`src/rtl/muldiv_unit.sv`:
```
// Multiply/divide unit with HI/LO result registers.
// Multi-cycle MUL and restoring DIV, with cancel and divide-by-zero handling.
module muldiv_unit #(
    parameter int WIDTH   = 32,
    parameter int MUL_LAT = 2
) (
    input  logic             CLK,
    input  logic             RST,
    input  logic             start,
    input  logic [2:0]       op,
    input  logic [WIDTH-1:0] rs,
    input  logic [WIDTH-1:0] rt,
    input  logic             cancel,
    output logic             busy,
    output logic             done,
    output logic             dz,
    output logic [WIDTH-1:0] hi,
    output logic [WIDTH-1:0] lo
);

    localparam int CW = $clog2(WIDTH + 1);

    localparam logic [2:0] OP_MULT  = 3'd0;
    localparam logic [2:0] OP_MULTU = 3'd1;
    localparam logic [2:0] OP_DIV   = 3'd2;
    localparam logic [2:0] OP_DIVU  = 3'd3;
    localparam logic [2:0] OP_MTHI  = 3'd4;
    localparam logic [2:0] OP_MTLO  = 3'd5;

    typedef enum logic [1:0] {S_IDLE, S_MUL, S_DIV, S_FIX} state_t;

    state_t           state_q, state_d;
    logic [CW-1:0]    cnt_q, cnt_d;
    logic [WIDTH-1:0] a_q, a_d;
    logic [WIDTH-1:0] b_q, b_d;
    logic [WIDTH-1:0] rem_q, rem_d;
    logic             sgn_q, sgn_d;
    logic             qneg_q, qneg_d;
    logic             rneg_q, rneg_d;
    logic             dzf_q, dzf_d;
    logic [WIDTH-1:0] hi_q, hi_d;
    logic [WIDTH-1:0] lo_q, lo_d;
    logic             done_q, done_d;
    logic             dz_q, dz_d;

    logic               accept;
    logic               div_sgn;
    logic [2*WIDTH-1:0] a_ext, b_ext, prod;
    logic [WIDTH:0]     shl, diff;
    logic               geq;
    logic [WIDTH-1:0]   q_fix, r_fix;

    always_comb begin
        accept  = start && !cancel && (state_q == S_IDLE);
        div_sgn = (op == OP_DIV);
        a_ext = sgn_q ? {{WIDTH{a_q[WIDTH-1]}}, a_q}
                      : {{WIDTH{1'b0}}, a_q};
        b_ext = sgn_q ? {{WIDTH{b_q[WIDTH-1]}}, b_q}
                      : {{WIDTH{1'b0}}, b_q};
        prod  = a_ext * b_ext;
        // a_q doubles as the shift register that collects quotient bits
        shl   = {rem_q, a_q[WIDTH-1]};
        diff  = shl - {1'b0, b_q};
        geq   = !diff[WIDTH];
        q_fix = qneg_q ? -a_q : a_q;
        r_fix = rneg_q ? -rem_q : rem_q;
    end

    always_comb begin
        state_d = state_q;
        cnt_d   = cnt_q;
        a_d     = a_q;
        b_d     = b_q;
        rem_d   = rem_q;
        sgn_d   = sgn_q;
        qneg_d  = qneg_q;
        rneg_d  = rneg_q;
        dzf_d   = dzf_q;
        hi_d    = hi_q;
        lo_d    = lo_q;
        done_d  = 1'b0;
        dz_d    = 1'b0;
        unique case (state_q)
            S_IDLE: begin
                if (accept) begin
                    unique case (op)
                        OP_MULT, OP_MULTU: begin
                            state_d = S_MUL;
                            cnt_d   = CW'(MUL_LAT - 1);
                            a_d     = rs;
                            b_d     = rt;
                            sgn_d   = (op == OP_MULT);
                        end
                        OP_DIV, OP_DIVU: begin
                            rem_d = '0;
                            if (rt == '0) begin
                                state_d = S_FIX;
                                dzf_d   = 1'b1;
                                a_d     = rs;
                                b_d     = '0;
                                qneg_d  = 1'b0;
                                rneg_d  = 1'b0;
                            end else begin
                                state_d = S_DIV;
                                cnt_d   = CW'(WIDTH);
                                dzf_d   = 1'b0;
                                a_d     = (div_sgn && rs[WIDTH-1]) ? -rs : rs;
                                b_d     = (div_sgn && rt[WIDTH-1]) ? -rt : rt;
                                qneg_d  = div_sgn && (rs[WIDTH-1] ^ rt[WIDTH-1]);
                                rneg_d  = div_sgn && rs[WIDTH-1];
                            end
                        end
                        OP_MTHI: hi_d = rs;
                        OP_MTLO: lo_d = rs;
                        default: ;
                    endcase
                end
            end
            S_MUL: begin
                if (cancel) begin
                    state_d = S_IDLE;
                end else if (cnt_q == '0) begin
                    state_d      = S_IDLE;
                    {hi_d, lo_d} = prod;
                    done_d       = 1'b1;
                end else begin
                    cnt_d = cnt_q - CW'(1);
                end
            end
            S_DIV: begin
                if (cancel) begin
                    state_d = S_IDLE;
                end else begin
                    rem_d = geq ? diff[WIDTH-1:0] : shl[WIDTH-1:0];
                    a_d   = {a_q[WIDTH-2:0], geq};
                    cnt_d = cnt_q - CW'(1);
                    if (cnt_q == CW'(1)) state_d = S_FIX;
                end
            end
            S_FIX: begin
                state_d = S_IDLE;
                if (!cancel) begin
                    done_d = 1'b1;
                    if (dzf_q) begin
                        lo_d = '1;
                        hi_d = a_q;
                        dz_d = 1'b1;
                    end else begin
                        lo_d = q_fix;
                        hi_d = r_fix;
                    end
                end
            end
            default: state_d = S_IDLE;
        endcase
    end

    always_ff @(posedge CLK or negedge RST) begin
        if (!RST) begin
            state_q <= S_IDLE;
            cnt_q   <= '0;
            a_q     <= '0;
            b_q     <= '0;
            rem_q   <= '0;
            sgn_q   <= 1'b0;
            qneg_q  <= 1'b0;
            rneg_q  <= 1'b0;
            dzf_q   <= 1'b0;
            hi_q    <= '0;
            lo_q    <= '0;
            done_q  <= 1'b0;
            dz_q    <= 1'b0;
        end else begin
            state_q <= state_d;
            cnt_q   <= cnt_d;
            a_q     <= a_d;
            b_q     <= b_d;
            rem_q   <= rem_d;
            sgn_q   <= sgn_d;
            qneg_q  <= qneg_d;
            rneg_q  <= rneg_d;
            dzf_q   <= dzf_d;
            hi_q    <= hi_d;
            lo_q    <= lo_d;
            done_q  <= done_d;
            dz_q    <= dz_d;
        end
    end

    assign busy = (state_q != S_IDLE);
    assign done = done_q;
    assign dz   = dz_q;
    assign hi   = hi_q;
    assign lo   = lo_q;

endmodule

```
`config.mk`:
```
export PLATFORM = asap7
export DESIGN_NAME = muldiv_unit
export DESIGN_NICKNAME = d
export VERILOG_FILES = /design/src/rtl/muldiv_unit.sv
export SDC_FILE = /design/constraint.sdc
export NUM_CORES = 2
export LEC_CHECK = 0
export BUFFER_PORTS_ARGS = -buffer_cell BUFx4_ASAP7_75t_R
export CORE_MARGIN = 1.5
export CORE_UTILIZATION = 60
export CORNER = TC
export DETAILED_ROUTE_END_ITERATION = 10
export PLACE_DENSITY = 0.79
export RECOVER_POWER = 25
export SLEW_MARGIN = 20
export SYNTH_ARGS = -nofsm -noshare
export SYNTH_HDL_FRONTEND = slang
export SYNTH_SLANG_ARGS = --single-unit
```
`constraint.sdc`:
```
# times in ps, capacitances in fF
create_clock -name CLK -period 2690 [get_ports CLK]
set_clock_uncertainty 10 [all_clocks]
set_input_delay 538 -clock CLK [delete_from_list [all_inputs] [get_ports CLK]]
set_output_delay 538 -clock CLK [all_outputs]
set_load 5 [all_outputs]
```
==> reports/metrics.cfg <==
[floorplanning]
std_cell_rows=140
dieArea_um2=1689
fp.dieH_um=41.10
ios=138
die_width_um=41.10
start_util_pct=60.52
core_area_um2=1439

[status]
status=finished, violations left
violations=max-capacitance violations, max-slew violations

[cts]
clkSlewWorstSetupHoldPaths_ps=16
cts_tree=done
clk_path_buf_depth=2
cts_buffers=17
clk_latency_ps=96
htree_levels=4
cts.sinks=174
postCtsSetupBuffers=0
hold_buffers=0
post_cts_resize_count=0
root_buffer=BUFx8

[timing]
max-slew-margin-rel_pct=-44.22
clock.fmax_ghz=0.6342
setup_tns_ps=0
tightest_slew_ps=461.5
setup_viol=0
grt_setup_unrepaired=false
post-route-period-util_pct=58.61
slew_viol_final=99
period_minus_slack_ps=1577
hold_violations=0

[final_layout]
fillers=7392
nets=9215
layout.area.seq_um2=65.96
n_antenna_cell=0
multiInputGateArea_um2=672.8
syn_to_final_growth_pct=1.944
final_area_um2=887.9
drive_above_1_share_pct=25.90

[place]
hpwlAfterDp_um=19390
placed_area_um2=881.0
port_buffers=137
place_congestion=0.7067

[drt]
drcViolationCount=0
viasPerCell=7.804
ant_nets=0
firstDrtPassIters=6
wl_per_cell_um=2.900
routed_wl_um=24060
via_count=64744
drt_first_iter_violations=1709

[logic_synthesis]
synth_flop_cell=DFFASRHQNx1
ys_seq_area_share_pct=7.573
yosys_warnings=1
synthArstFlopShare_pct=100.0
synth-seq-cells=174
synthCells=7948
ys_types=41
synth_area_per_cell_um2=0.1096
syn_area_um2=870.9

[setup_path]
critPathLaunchType=flip-flop
worstSetupPathType=flip-flop to flip-flop
worstPathMaxFanout=48
cp_slowest_cell=FAx1
crit_required_ps=2764
worstPathArrival_ps=1650
crit_path_frequent_cell=FAx1
cp_slowest_stage_delay_ps=180
worstSetupEndpointType=flip-flop

[global_route]
overflow=0
grt_pass1_vias=61329
grt_util_all_layers_pct=17.07
grt_pass1_wl_um=35760
grt_max_degree=99

[min_path]
hold_class=flip-flop to flip-flop

[flow_run]
maxCapViolations=1

==> routing by layer <==
metal  global-route usage [%]  part of all wire [%]  wire length [um]  up-vias
M7                     0.2934                  0.21                51        -
M6                    0.09715                  0.22                54       15
M5                      6.061                   6.1              1473       64
M4                      6.856                    19              4634      936
M3                      35.60                    50             12100     6841
M2                      34.82                    24              5742    36576
M1                          -                     -                 -    20312
==> critical path, delay by kind of cell (launching register included) <==
kind | cells | cell delay (ps)
adder cells (fa/ha/maj) | 9 | 616
XOR/XNOR | 6 | 272
buffers and inverters | 6 | 258
AND/OR/NAND/NOR | 5 | 225
flip-flops | 1 | 105
AO/OA/AOI/OAI | 3 | 68
==> path summary, 6_finish.rpt <==
kind                       start  endpoint  slack [ps]  cells after the start
min                        hi[2]     hi[2]          48                      1
min reg2reg                hi[2]     hi[2]          48                      1
max reg2reg                sgn_q    hi[31]        1113                     29
max                        sgn_q    hi[31]        1113                     29
min in group asynchronous    RST    b_q[1]         468                      1
max in group asynchronous    RST    a_q[6]        1925                      2
==> layout make-up <==
| class | instances | area share [%] |
|---|---|---|
| Clock buffer | 18 | 0.6060 |
| Clock inverter | 14 | 0.1724 |
| Inverter | 2270 | 11.18 |
| Multi-Input combinational cell | 5053 | 75.78 |
| Sequential cell | 174 | 7.429 |
| Tap cell | 351 | 1.153 |
| Tie cell | 174 | 0.8572 |
| Timing Repair Buffer | 242 | 2.820 |
==> state kept, by name (all words and copies together), names as in the netlist <==
register,count
sgn_q,1
dz,1
rneg_q,1
rem_q,32
b_q,32
state_q,2
hi,32
dzf_q,1
done,1
a_q,32
qneg_q,1
lo,32
cnt_q,6
==> layout by cell type (no fill, tap or decap), types with 52 or more instances in the layout <==
cell	n
TIEHIx1	174
AND3x1	107
OAI21x1	87
OR3x1	196
XNOR2x2	603
OA21x2	240
NOR2x1	1048
BUFx3	70
INVx1	2269
NAND2x1	188
AND2x2	166
MAJx2	208
XOR2x2	226
OR2x2	239
DFFASRHQNx1	174
OA211x2	52
AO21x1	223
FAx1	1212
BUFx4	136
==> cells by family (layout without fill, tap and decap cells) <==
logic type | after synthesis | after routing | synth area share [%]
AND/OR/NAND/NOR | 2006 | 2006 | 20.35
XOR/XNOR | 829 | 829 | 15.27
other | 1 | 174 | 0.005022
buffers and inverters | 2720 | 2544 | 15.17
flip-flops | 174 | 174 | 7.573
adder cells (fa/ha/maj) | 1420 | 1420 | 31.54
AO/OA/AOI/OAI | 798 | 798 | 10.10
==> synthesized netlist by cell type, types with 2 or more instances <==
library cell,n,area share [%]
BUFx3,3,0.030
OA22x2,15,0.25
XNOR2x2,603,11
OR5x1,4,0.054
AO21x1,224,2.2
AOI21x1,31,0.42
OR4x1,20,0.23
AOI211x1,2,0.040
NAND2x1,188,1.9
NOR3x1,3,0.055
AND5x1,10,0.13
AO32x1,41,0.55
OR2x2,239,2.4
AO22x1,19,0.29
FAx1,1212,28
OA211x2,52,0.70
INVx1,2270,11
MAJx2,208,3.1
OAI21x1,87,1.2
AOI22x1,2,0.033
NOR2x1,1048,11
NAND3x1,7,0.13
AND4x1,16,0.19
AND3x1,107,1.1
AO221x1,49,0.82
OR3x1,196,2.0
OA31x2,10,0.25
DFFASRHQNx1,174,7.6
AO222x2,18,0.36
OAI22x1,4,0.067
AND2x2,166,1.7
OA21x2,240,2.8
XOR2x2,226,4.2
BUFx2,447,3.7
==> through the flow <==
step	instances	setup slack (ps)	util (%)	hold slack, ps
detailed placement	8263	1130	61.22	48.22
finish	8296	1113	61.70	47.87
global placement	8259	1137	61.18	46.74
floorplan	8121	1342	-	45.21
global route	8296	1071	61.70	50.03
CTS	8295	1127	61.70	47.89
Power is left out: the tool's default activity adds up to more than one toggle a clock period on the data nets, which glitch-free logic cannot reach.
